--- config.mk ---
export PLATFORM = asap7
export DESIGN_NAME = mem_bus_arbiter
export DESIGN_NICKNAME = d
export VERILOG_FILES = /design/src/rtl/mem_bus_arbiter.sv
export SDC_FILE = /design/constraint.sdc
export NUM_CORES = 1
export LEC_CHECK = 0
export BUFFER_PORTS_ARGS = -buffer_cell BUFx2_ASAP7_75t_R
export CAP_MARGIN = 20
export CELL_PAD_IN_SITES_DETAIL_PLACEMENT = 1
export CELL_PAD_IN_SITES_GLOBAL_PLACEMENT = 1
export CORE_ASPECT_RATIO = 0.6
export CORE_MARGIN = 2
export CORE_UTILIZATION = 29
export CORNER = TC
export DETAILED_ROUTE_END_ITERATION = 12
export PLACE_DENSITY_LB_ADDON = 0.1
export SLEW_MARGIN = 20
export SYNTH_ARGS = -nofsm -noshare
export SYNTH_HDL_FRONTEND = slang
export SYNTH_SLANG_ARGS = --single-unit
--- constraint.sdc ---
# times in ps, capacitances in fF
create_clock -name clk -period 300 [get_ports clk]
set_clock_uncertainty 5 [all_clocks]
set_input_delay 60 -clock clk [delete_from_list [all_inputs] [get_ports clk]]
set_output_delay 60 -clock clk [all_outputs]
set_load 2 [all_outputs]
--- src/rtl/mem_bus_arbiter.sv ---
// Two-port round-robin arbiter for the single CPU memory port.
// One outstanding transaction, attributes registered at grant, watchdog abort on missing ack.
module mem_bus_arbiter #(
  parameter int ADDR_WIDTH     = 32,
  parameter int DATA_WIDTH     = 32,
  parameter int TIMEOUT_CYCLES = 64
) (
  input  logic                  clk,
  input  logic                  rst_n,
  input  logic                  m0_req,
  input  logic                  m0_we,
  input  logic [ADDR_WIDTH-1:0] m0_addr,
  input  logic [DATA_WIDTH-1:0] m0_wdata,
  output logic                  m0_ack,
  output logic                  m0_err,
  output logic [DATA_WIDTH-1:0] m0_rdata,
  input  logic                  m1_req,
  input  logic                  m1_we,
  input  logic [ADDR_WIDTH-1:0] m1_addr,
  input  logic [DATA_WIDTH-1:0] m1_wdata,
  output logic                  m1_ack,
  output logic                  m1_err,
  output logic [DATA_WIDTH-1:0] m1_rdata,
  output logic                  mem_req,
  output logic                  mem_we,
  output logic [ADDR_WIDTH-1:0] mem_addr,
  output logic [DATA_WIDTH-1:0] mem_wdata,
  input  logic [DATA_WIDTH-1:0] mem_rdata,
  input  logic                  mem_ack,
  output logic [1:0]            grant,
  output logic                  busy
);

  localparam int TW = $clog2(TIMEOUT_CYCLES + 1);
  localparam logic [TW-1:0] T_LAST = TW'(TIMEOUT_CYCLES - 1);
  localparam logic [TW-1:0] T_MAX  = TW'(TIMEOUT_CYCLES);

  typedef enum logic [1:0] {IDLE, BUSY, RELEASE} state_t;

  state_t                state, state_nxt;
  logic                  last_grant, last_grant_nxt;
  logic [TW-1:0]         timer, timer_nxt;
  logic                  mem_req_nxt, mem_we_nxt;
  logic [ADDR_WIDTH-1:0] mem_addr_nxt;
  logic [DATA_WIDTH-1:0] mem_wdata_nxt;
  logic [1:0]            grant_nxt;
  logic                  m0_ack_nxt, m0_err_nxt, m1_ack_nxt, m1_err_nxt;
  logic [DATA_WIDTH-1:0] m0_rdata_nxt, m1_rdata_nxt;
  logic                  pick1;

  assign busy = (state != IDLE);

  // Port 1 wins when it is the only requester, or on a tie when port 0 was served last.
  assign pick1 = m1_req && (!m0_req || !last_grant);

  always_comb begin
    state_nxt      = state;
    last_grant_nxt = last_grant;
    timer_nxt      = timer;
    mem_req_nxt    = mem_req;
    mem_we_nxt     = mem_we;
    mem_addr_nxt   = mem_addr;
    mem_wdata_nxt  = mem_wdata;
    grant_nxt      = grant;
    m0_ack_nxt     = 1'b0;
    m0_err_nxt     = 1'b0;
    m1_ack_nxt     = 1'b0;
    m1_err_nxt     = 1'b0;
    m0_rdata_nxt   = m0_rdata;
    m1_rdata_nxt   = m1_rdata;
    case (state)
      IDLE: begin
        if (m0_req || m1_req) begin
          mem_req_nxt    = 1'b1;
          mem_we_nxt     = pick1 ? m1_we    : m0_we;
          mem_addr_nxt   = pick1 ? m1_addr  : m0_addr;
          mem_wdata_nxt  = pick1 ? m1_wdata : m0_wdata;
          grant_nxt      = pick1 ? 2'b10 : 2'b01;
          last_grant_nxt = pick1;
          timer_nxt      = '0;
          state_nxt      = BUSY;
        end
      end
      BUSY: begin
        if (timer != T_MAX) timer_nxt = timer + 1'b1;
        // An ack arriving on the watchdog's last cycle still completes normally.
        if (mem_ack) begin
          if (grant[0]) begin
            m0_ack_nxt = 1'b1;
            if (!mem_we) m0_rdata_nxt = mem_rdata;
          end else begin
            m1_ack_nxt = 1'b1;
            if (!mem_we) m1_rdata_nxt = mem_rdata;
          end
          mem_req_nxt = 1'b0;
          state_nxt   = RELEASE;
        end else if (timer == T_LAST) begin
          m0_err_nxt  = grant[0];
          m1_err_nxt  = grant[1];
          mem_req_nxt = 1'b0;
          state_nxt   = RELEASE;
        end
      end
      RELEASE: begin
        // Wait out the ack that trails the final mem_req cycle.
        if (!mem_ack) begin
          grant_nxt = 2'b00;
          state_nxt = IDLE;
        end
      end
      default: state_nxt = IDLE;
    endcase
  end

  always_ff @(posedge clk) begin
    if (!rst_n) begin
      state      <= IDLE;
      last_grant <= 1'b1;
      timer      <= '0;
      mem_req    <= 1'b0;
      mem_we     <= 1'b0;
      mem_addr   <= '0;
      mem_wdata  <= '0;
      grant      <= 2'b00;
      m0_ack     <= 1'b0;
      m0_err     <= 1'b0;
      m1_ack     <= 1'b0;
      m1_err     <= 1'b0;
      m0_rdata   <= '0;
      m1_rdata   <= '0;
    end else begin
      state      <= state_nxt;
      last_grant <= last_grant_nxt;
      timer      <= timer_nxt;
      mem_req    <= mem_req_nxt;
      mem_we     <= mem_we_nxt;
      mem_addr   <= mem_addr_nxt;
      mem_wdata  <= mem_wdata_nxt;
      grant      <= grant_nxt;
      m0_ack     <= m0_ack_nxt;
      m0_err     <= m0_err_nxt;
      m1_ack     <= m1_ack_nxt;
      m1_err     <= m1_err_nxt;
      m0_rdata   <= m0_rdata_nxt;
      m1_rdata   <= m1_rdata_nxt;
    end
  end

endmodule

==> reports/results.tsv, run 1 <==
stage	metric	value	unit
setup_path	start_kind	register	
timing	maxSlewHeadroom	0.597	
synthesis	synth_fp_nets	978	
cells_and_area	drive_above_1_share	0.526	
synthesis	synth_top_area_cell	DFFHQNx1	
setup_path	worstPathMaxFanout	8	
global_route	grt_pass1_vias	8320	
power_and_ir_drop	ir_worst_vdd	3870	uV
setup_path	reg2reg_setup_slack	20	ps
cts	clk_path_buf_depth	2	
hold_path	min_from	mem_ack	
global_route	gr-total-overflow	0	
power_and_ir_drop	p_clk_frac	0.426	
synthesis	ys_ff_latch	146	
route	viasPerCell	7.03	
setup_path	crit_path_end_kind	primary output	
power_and_ir_drop	p_sw_frac	0.268	
timing	slew_viol_final	0	
place	dp.cells	1181	
place	numPortBuffers	303	
route	postRouteAntennaNets	0	
setup_path	worstPathCellList	AND2x4, INVx1, BUFx2	
cells_and_area	antennaDiodeCount	0	
setup_path	timing.rr.start	last_grant	
cts	worstSkewPairLatency	81	ps
setup_path	ff2ff_path_depth	4	
cts	ctsHoldBuffers	0	
setup_path	r2r-end	mem_wdata[14]	
floorplanning	start_util	0.299	
route	num_vias	8523	
run	maxCapViolCount	0	
synthesis	synth_cell_type_count	27	
setup_path	critPathRequiredTime	235	ps
place	place_hpwl	2.65	mm
cts	cts_setup_buffers	0	
cts	ctsRootBufferMaster	BUFx8	
setup_path	critPathTopFamily	flip-flops	
timing	hold_viol_final	0	
cells_and_area	syn2layout_area_growth	31.9	%
floorplanning	die_area	516	um^2
floorplanning	fp-row-count	52	
synthesis	synth_warnings	1	
power_and_ir_drop	seq_power_share	0.363	
synthesis	ys_top_cells_by_area	DFFHQNx1 42%, OA211x2 22%, NAND2x1 11%, INVx1 6.4%, AO21x1 5.7%	
place	place_congestion	0.548	
synthesis	synthCells	811	
timing	period_needed	285	ps
timing	tightest_slew	129	ps
cts	cts_tree	done	
setup_path	crit_type	reg -> out	
cts	clock-sinks	146	
cells_and_area	utilization	0.394	
synthesis	syn_area	100	um^2
cts	htreeDepth	4	
global_route	grt_pass1_wl	4.99	mm
synthesis	yosysSeqAreaShare	0.424	
route	wl_per_cell	2.79	um
cts	ctsResizeCount	0	
synthesis	synth.top_cell.area_share	0.424	
route	drc	0	
power_and_ir_drop	leakage	127	nW
power_and_ir_drop	p_per_area	14700	nW/um^2
timing	fin_tns_setup	0	ps
cells_and_area	instances_no_fill	1213	
route	drt_wl_total	3.39	mm
setup_path	cp_slowest_cell	DFFHQNx1	
cells_and_area	nFillCells	2095	
timing	rsz0062_at_grt	false	
power_and_ir_drop	power	1.95	mW
setup_path	cp_num_buf_inv	2	
setup_path	critical_path_arrival	220	ps
timing	setup_viol	0	
run_status	status	complete, no violations	
cells_and_area	fin_nets	1263	
floorplanning	core_area	336	um^2
timing	timing.final.crit_share	0.950	
global_route	grt_max_degree	69	
hold_path	hp-class	in -> reg	
cts	cts_inserted_buffers	17	
power_and_ir_drop	switching_power	521	uW
synthesis	avgSynthCellArea	0.124	um^2
cts	clk_pin_slew	13	ps
global_route	globalRouteTotalUtil	0.0780	
hold_path	hold_end	m1_err	
floorplanning	die_w	28.0	um
power_and_ir_drop	p_int	1.42	mW
hold_path	holdPathStages	3	
route	drtIter0Drc	251	
power_and_ir_drop	combPwrFrac	0.212	
setup_path	slowest_delay	68	ps
floorplanning	die_y	18.4	um
floorplanning	io_pins	304	
timing	max_freq	3510	MHz
route	dr.pass1.iters	4	
## power groups by stage
stage               sequential, mW  clock (mW)  combinational, mW
CTS                          0.706       0.840              0.420
finish                       0.706       0.828              0.412
global placement             0.722           0              0.417
detailed placement           0.722           0              0.418
floorplan                    0.714           0              0.283
global route                 0.709       0.859              0.437
## sequential cells by signal, summed over array words and instances, names as in the netlist
signal	count
timer	7
grant	2
m1_err	1
last_grant	1
mem_wdata	32
m0_rdata	32
mem_addr	32
mem_req	1
state	2
m0_err	1
m1_rdata	32
mem_we	1
m0_ack	1
m1_ack	1
## worst max path at each step
stage | cells past startpoint | slack (ps) | from | end
finish | 3 | 15 | state[0] | busy
global route | 3 | 4 | state[0] | busy
CTS | 3 | 12 | state[0] | busy
detailed placement | 6 | 15 | mem_ack | m0_rdata[0]
global placement | 6 | 16 | mem_ack | m0_rdata[0]
floorplan | 6 | 48 | grant[0] | m1_rdata[0]
## logic make-up (layout without fill, tap and decap cells)
family	after synthesis	count (layout)	share of synthesized area
xor+xnor	1	1	0.00160
compound gates	281	281	0.308
flops	146	146	0.424
buf+inv	221	519	0.121
simple gates	162	162	0.145
## final cells by class
type,count,area (um^2),area share
Timing Repair Buffer,339,26.4,0.199
Tap cell,104,3.03,0.0229
Clock buffer,26,7.63,0.0576
Inverter,148,6.52,0.0492
Sequential cell,146,42.6,0.322
Multi-Input combinational cell,444,45.7,0.345
Clock inverter,6,0.554,0.00418
## worst reg2reg max path, delay by kind of cell (launching register included)
kind	cells	stage delay, ps
flops	1	77
compound gates	3	149
buf+inv	1	39
## synthesized netlist by cell type
cell type and number:
BUFx2 62, AOI211x1 1, DFFHQNx1 146, BUFx3 6
OA22x2 1, AOI221x1 1, AOI21x1 2, OA211x2 191
AND4x1 6, INVx1 146, AND2x2 1, AND3x1 10
OR5x1 3, OR4x1 3, NOR2x1 4, AO221x1 1
OA21x2 12, BUFx4f 5, NOR3x1 2, OAI21x1 4
AO22x1 3, AND2x4 1, OR3x1 5, XOR2x2 1
NAND2x1 127, INVx2 2, AO21x1 65
## cells in the final DEF (no fill, tap or decap), drive strengths merged
cell / netlist / routed
AND2: 2 / 2
AND3: 10 / 10
AND4: 6 / 6
AO21: 65 / 65
AO22: 3 / 3
AO221: 1 / 1
AOI21: 2 / 2
AOI211: 1 / 1
AOI221: 1 / 1
BUF: 73 / 365
DFFHQN: 146 / 146
INV: 148 / 154
NAND2: 127 / 127
NOR2: 4 / 4
NOR3: 2 / 2
OA21: 12 / 12
OA211: 191 / 191
OA22: 1 / 1
OAI21: 4 / 4
OR3: 5 / 5
OR4: 3 / 3
OR5: 3 / 3
XOR2: 1 / 1
## metrics by stage
| step | worst slack (ps) | hold WS (ps) | instance area [um^2] |
|---|---|---|---|
| CTS | 11.8 | 2.45 | 132 |
| detailed placement | 14.6 | 57.5 | 124 |
| floorplan | 47.8 | 53.9 | 100 |
| global placement | 16.0 | 57.4 | 124 |
| finish | 15.0 | 6.46 | 132 |
| global route | 4.14 | 3.28 | 132 |
## layer usage
| metal | global-route usage | wire length (um) |
|---|---|---|
| M3 | 0.139 | 1440 |
| M6 | 0 | 0 |
| M4 | 0.0463 | 328 |
| M5 | 0.0633 | 453 |
| M2 | 0.141 | 1160 |
| M7 | 0 | 0 |
No activity file was read; power rests on OpenSTA's default activity.
==> run 2: changes to the inputs <==
Clock period 300 ps to 318 ps, I/O delays scaled along.
==> run 2 against run 1 <==
  * Worst hold slack gained 5.8 ps
  * Core utilization rose by 0.091 points
  * Wire length decreased by 2.1%
==> reports/results.tsv, run 2 (same netlist as run 1, synthesis figures left out) <==
stage	metric	value	unit	change
cts	cts_setup_buffers	0		unchanged
cells_and_area	syn2layout_area_growth	32.2	%	was 31.9%
route	wl_per_cell	2.75	um	was 2.79 um
timing	timing.final.crit_share	0.974		
cts	cts_inserted_buffers	17		unchanged
hold_path	hp-class	in -> reg		unchanged
power_and_ir_drop	seq_power_share	0.376		was 0.363
route	drc	0		unchanged
power_and_ir_drop	p_clk_frac	0.402		was 0.426
global_route	grt_pass1_vias	8353		was 8320
timing	slew_viol_final	0		unchanged
cells_and_area	fin_nets	1256		was 1263
floorplanning	core_area	336	um^2	unchanged
route	postRouteAntennaNets	0		unchanged
cts	cts_tree	done		unchanged
timing	max_freq	3230	MHz	
place	place_hpwl	2.58	mm	was 2.65 mm
setup_path	crit_path_end_kind	register		was primary output
floorplanning	die_area	516	um^2	unchanged
run_status	status	complete, no violations		unchanged
setup_path	critPathRequiredTime	377	ps	was 235 ps
floorplanning	die_y	18.4	um	unchanged
place	dp.cells	1174		was 1181
power_and_ir_drop	combPwrFrac	0.222		was 0.212
cts	clock-sinks	146		unchanged
timing	tightest_slew	164	ps	was 129 ps
power_and_ir_drop	p_sw_frac	0.296		was 0.268
cells_and_area	antennaDiodeCount	0		unchanged
cts	ctsRootBufferMaster	BUFx8		unchanged
global_route	globalRouteTotalUtil	0.0758		was 0.0780
place	place_congestion	0.566		was 0.548
place	placed_area	124	um^2	about the same
route	dr.pass1.iters	4		unchanged
cells_and_area	drive_above_1_share	0.525		was 0.526
route	drtIter0Drc	226		was 251
cts	htreeDepth	4		unchanged
timing	setup_ws	8.36	ps	was 15.0 ps
place	numPortBuffers	303		unchanged
setup_path	critical_path_arrival	368	ps	was 220 ps
cells_and_area	fin_area	133	um^2	was 132 um^2
route	viasPerCell	6.95		was 7.03
timing	period_needed	310	ps	
floorplanning	die_w	28.0	um	unchanged
floorplanning	fp-row-count	52		unchanged
route	drt_wl_total	3.31	mm	was 3.39 mm
timing	maxSlewHeadroom	0.487		was 0.597
run	maxCapViolCount	0		unchanged
cts	worstSkewPairLatency	80	ps	was 81 ps
floorplanning	io_pins	304		unchanged
cells_and_area	instances_no_fill	1206		was 1213
place	preCtsSetupSlack	23.6	ps	was 14.6 ps
timing	hold_ws	12.3	ps	was 6.46 ps
power_and_ir_drop	p_per_area	13300	nW/um^2	was 14700 nW/um^2
cells_and_area	mostFrequentLayoutCells	302 x BUFx2, 191 x OA211x2, 145 x INVx1, 145 x DFFHQNx1, 125 x NAND2x1		was 303 x BUFx2, 191 x OA211x2, 145 x INVx1, 145 x DFFHQNx1, 127 x NAND2x1
cts	clk_pin_slew	14	ps	was 13 ps
setup_path	worstPathMaxFanout	82		was 8
global_route	gr-total-overflow	0		unchanged
setup_path	crit_type	reg -> reg		was reg -> out
power_and_ir_drop	p_int	1.24	mW	was 1.42 mW
global_route	grt_max_degree	83		was 69
setup_path	start_kind	register		unchanged
power_and_ir_drop	ir_worst_vdd	4360	uV	was 3870 uV
route	num_vias	8381		was 8523
timing	hold_viol_final	0		unchanged
timing	setup_viol	0		unchanged
global_route	grt_pass1_wl	4.85	mm	was 4.99 mm
power_and_ir_drop	leakage	125	nW	was 127 nW
timing	rsz0062_at_grt	false		unchanged
timing	fin_tns_setup	0	ps	unchanged
floorplanning	start_util	0.299		unchanged
power_and_ir_drop	switching_power	523	uW	was 521 uW
cts	clk_path_buf_depth	2		unchanged
cells_and_area	layout_commonest_cell	BUFx2		unchanged
-- run 2: critical path, stage by stage (launching register included) --
cell and delay [ps]:
DFFHQNx1 57, BUFx3 29, AND2x4 27, OAI21x1 24, BUFx24 37, NAND2x1 31
OA211x2 32
-- run 2: power groups by stage --
stage	sequential, mW	combinational [mW]	clock (mW)
2_1_floorplan	0.674	0.267	0
3_3_place_gp	0.680	0.395	0
3_5_place_dp	0.679	0.395	0
4_1_cts	0.664	0.397	0.723
5_1_grt	0.666	0.416	0.740
6_report	0.664	0.391	0.710
-- run 2: final cells by class --
type / instances / area, um^2
fill: 2094 / 203
multi-input combinational: 444 / 45.8
sequential: 146 / 42.6
timing repair buffer: 332 / 25.9
inverter: 148 / 6.52
clock buffer: 18 / 5.74
clock inverter: 14 / 3.06
tap: 104 / 3.03
-- run 2: per-layer routing --
layer	wire length, um	global-route usage
M4	345	0.0468
M2	1090	0.132
M3	1380	0.134
M7	0	0
M6	0	0
M5	493	0.0670
-- run 2: repair_timing --
item	CTS	global route
hold buffers	0	0
setup endpoints to repair	0	12
gates resized for setup	0	2
-- run 2: path summary, 6_finish.rpt --
path,startpoint,endpoint,slack (ps),depth (start not counted)
setup / recovery,state[1],mem_addr[7],8,6
hold / removal,mem_ack,m0_err,12,3
setup reg to reg,state[1],mem_addr[7],8,6
hold reg to reg,mem_req,mem_req,58,1
-- run 2: stage by stage --
stage,util,power (mW)
global placement,0.369,1.07
global route,0.395,1.82
floorplan,-,0.941
finish,0.395,1.77
detailed placement,0.369,1.07
CTS,0.395,1.78
==> run 3: changes to the inputs <==
Settings changed: MAX_ROUTING_LAYER set to M5, RECOVER_POWER set to 50.
==> run 3 against run 2 <==
  * Clock power rose by 1%
  * Sequential cell count unchanged
  * Global-route usage is 2.5 points higher
  * Maximum frequency down 0.53%
  * Cell count hardly changed
  * Register-to-register slack worse by 2 ps
  * Power up 0.38%
  * Critical path type unchanged
==> reports/results.tsv, run 3 (same netlist as run 1, synthesis figures left out) <==
stage	metric	value	unit	change
route	wl_m4	325	um	was 345 um
setup_path	start_kind	register		unchanged
setup_path	critPathRequiredTime	376	ps	was 377 ps
timing	hold_ws	12.1	ps	was 12.3 ps
floorplanning	core_area	336	um^2	unchanged
timing	timing.final.crit_share	0.979		was 0.974
run_status	status	complete, no violations		unchanged
place	preCtsSetupSlack	30.6	ps	was 23.6 ps
route	drt-m2-wl	1.21	mm	was 1.09 mm
cells_and_area	fin_nets	1257		was 1256
cells_and_area	instances_no_fill	1207		was 1206
cts	worstSkewPairLatency	80	ps	about the same
timing	setup_viol	0		unchanged
global_route	globalRouteTotalUtil	0.101		was 0.0758
place	place_congestion	0.592		was 0.566
power_and_ir_drop	p_per_area	13400	nW/um^2	was 13300 nW/um^2
place	place_hpwl	2.61	mm	was 2.58 mm
setup_path	crit_path_end_kind	register		unchanged
hold_path	min_from	mem_ack		unchanged
hold_path	hp-class	in -> reg		unchanged
timing	fin_tns_setup	0	ps	unchanged
timing	slew_viol_final	0		unchanged
cts	clock-sinks	146		unchanged
global_route	gr-total-overflow	0		unchanged
setup_path	worstPathMaxFanout	82		unchanged
hold_path	holdPathStages	3		unchanged
route	drc	0		unchanged
power_and_ir_drop	power	1.77	mW	about the same
cells_and_area	layout_commonest_cell	BUFx2		unchanged
route	dr.pass1.iters	4		unchanged
route	viasPerCell	6.94		was 6.95
global_route	grt_pass1_wl	4.96	mm	was 4.85 mm
cells_and_area	drive_above_1_share	0.525		about the same
timing	maxSlewHeadroom	0.501		was 0.487
floorplanning	die_area	516	um^2	unchanged
route	postRouteAntennaNets	0		unchanged
timing	max_freq	3210	MHz	was 3230 MHz
setup_path	reg2reg_setup_slack	7	ps	was 8 ps
cts	htreeDepth	4		unchanged
cells_and_area	antennaDiodeCount	0		unchanged
setup_path	timing.rr.start	state[1]		unchanged
route	wl_per_cell	2.80	um	was 2.75 um
floorplanning	die_y	18.4	um	unchanged
cells_and_area	nFillCells	2127		was 2094
cells_and_area	mostFrequentLayoutCells	306 x BUFx2, 191 x OA211x2, 145 x INVx1, 145 x DFFHQNx1, 125 x NAND2x1		was 302 x BUFx2, 191 x OA211x2, 145 x INVx1, 145 x DFFHQNx1, 125 x NAND2x1
floorplanning	die_w	28.0	um	unchanged
power_and_ir_drop	switching_power	499	uW	was 523 uW
power_and_ir_drop	p_clk_frac	0.405		was 0.402
floorplanning	fp-row-count	52		unchanged
power_and_ir_drop	seq_power_share	0.375		was 0.376
timing	tightest_slew	160	ps	was 164 ps
cts	clk_pin_slew	13	ps	was 14 ps
power_and_ir_drop	p_int	1.27	mW	was 1.24 mW
cts	cts_inserted_buffers	17		unchanged
floorplanning	start_util	0.299		unchanged
timing	rsz0062_at_grt	false		unchanged
setup_path	r2r-end	mem_wdata[26]		was mem_addr[7]
place	dp.cells	1175		was 1174
setup_path	crit_type	reg -> reg		unchanged
hold_path	hold_end	m1_err		was m0_err
timing	hold_viol_final	0		unchanged
global_route	grt_pass1_vias	8299		was 8353
route	m3_length	1.39	mm	was 1.38 mm
timing	setup_ws	6.71	ps	was 8.36 ps
route	drt_wl_total	3.39	mm	was 3.31 mm
power_and_ir_drop	combPwrFrac	0.220		was 0.222
cts	ctsRootBufferMaster	BUFx8		unchanged
cts	ctsHoldBuffers	0		unchanged
global_route	grt_max_degree	83		unchanged
setup_path	ff2ff_path_depth	6		unchanged
power_and_ir_drop	leakage	125	nW	about the same
timing	period_needed	311	ps	was 310 ps
power_and_ir_drop	ir_worst_vdd	4560	uV	was 4360 uV
setup_path	critical_path_arrival	370	ps	was 368 ps
route	drtIter0Drc	220		was 226
cts	cts_setup_buffers	0		unchanged
run	maxCapViolCount	0		unchanged
place	numPortBuffers	303		unchanged
route	top_layer	M5		
power_and_ir_drop	p_sw_frac	0.282		was 0.296
floorplanning	io_pins	304		unchanged
cells_and_area	syn2layout_area_growth	31.4	%	was 32.2%
cts	clk_path_buf_depth	2		unchanged
cts	cts_tree	done		unchanged
route	num_vias	8373		was 8381
run 3: changes by cell type in the layout (fill, tap and decap cells not counted), sizes merged:
cell / before / now
BUF: 350 / 355
CKINVDC: 7 / 3
run 3: stage by stage:
step / instance area, um^2 / util
finish: 132 / 0.393
global route: 132 / 0.393
CTS: 132 / 0.393
detailed placement: 124 / 0.369
global placement: 124 / 0.369
floorplan: 100 / -
run 3: timing repair:
action,CTS,global route
resized for setup,0,2
endpoints found under the hold margin,0,0
setup endpoints to repair,0,15
run 3: per-layer routing:
metal	up-vias	track usage
M1	3306	-
M2	4335	0.148
M3	456	0.135
M4	276	0.0434
M5	0	0.0630
M6	0	-
M7	-	-
run 3: power by group through the flow:
| stage | sequential, mW | combinational [mW] | clock (mW) |
|---|---|---|---|
| after floorplan | 0.674 | 0.267 | 0 |
| after global placement | 0.680 | 0.393 | 0 |
| after detailed placement | 0.680 | 0.394 | 0 |
| after CTS | 0.665 | 0.396 | 0.731 |
| after global routing | 0.667 | 0.413 | 0.751 |
| final | 0.665 | 0.389 | 0.718 |
run 3: worst max-delay path, stage by stage (launching register included):
cell and delay [ps]:
DFFHQNx1 57, BUFx3 29, AND2x4 27, OAI21x1 24, BUFx24 40, NAND2x1 31, OA211x2 31
run 3: cell type report:
class	instances	area (um^2)	area share
Clock inverter	10	1.62	0.0123
Tap cell	104	3.03	0.0230
Clock buffer	22	6.47	0.0491
Multi-Input combinational cell	444	45.8	0.348
Inverter	148	6.52	0.0494
Sequential cell	146	42.6	0.323
Timing Repair Buffer	333	25.8	0.196
run 3: how the worst max path moves through the flow:
stage | from | end | slack, ps | cells past startpoint
2_1_floorplan | grant[0] | m1_rdata[0] | 66 | 6
3_3_place_gp | mem_ack | m1_rdata[10] | 34 | 6
3_5_place_dp | mem_ack | m1_rdata[6] | 31 | 6
4_1_cts | state[1] | busy | 13 | 4
5_1_grt | state[1] | busy | 5 | 4
6_report | state[1] | mem_wdata[26] | 7 | 6
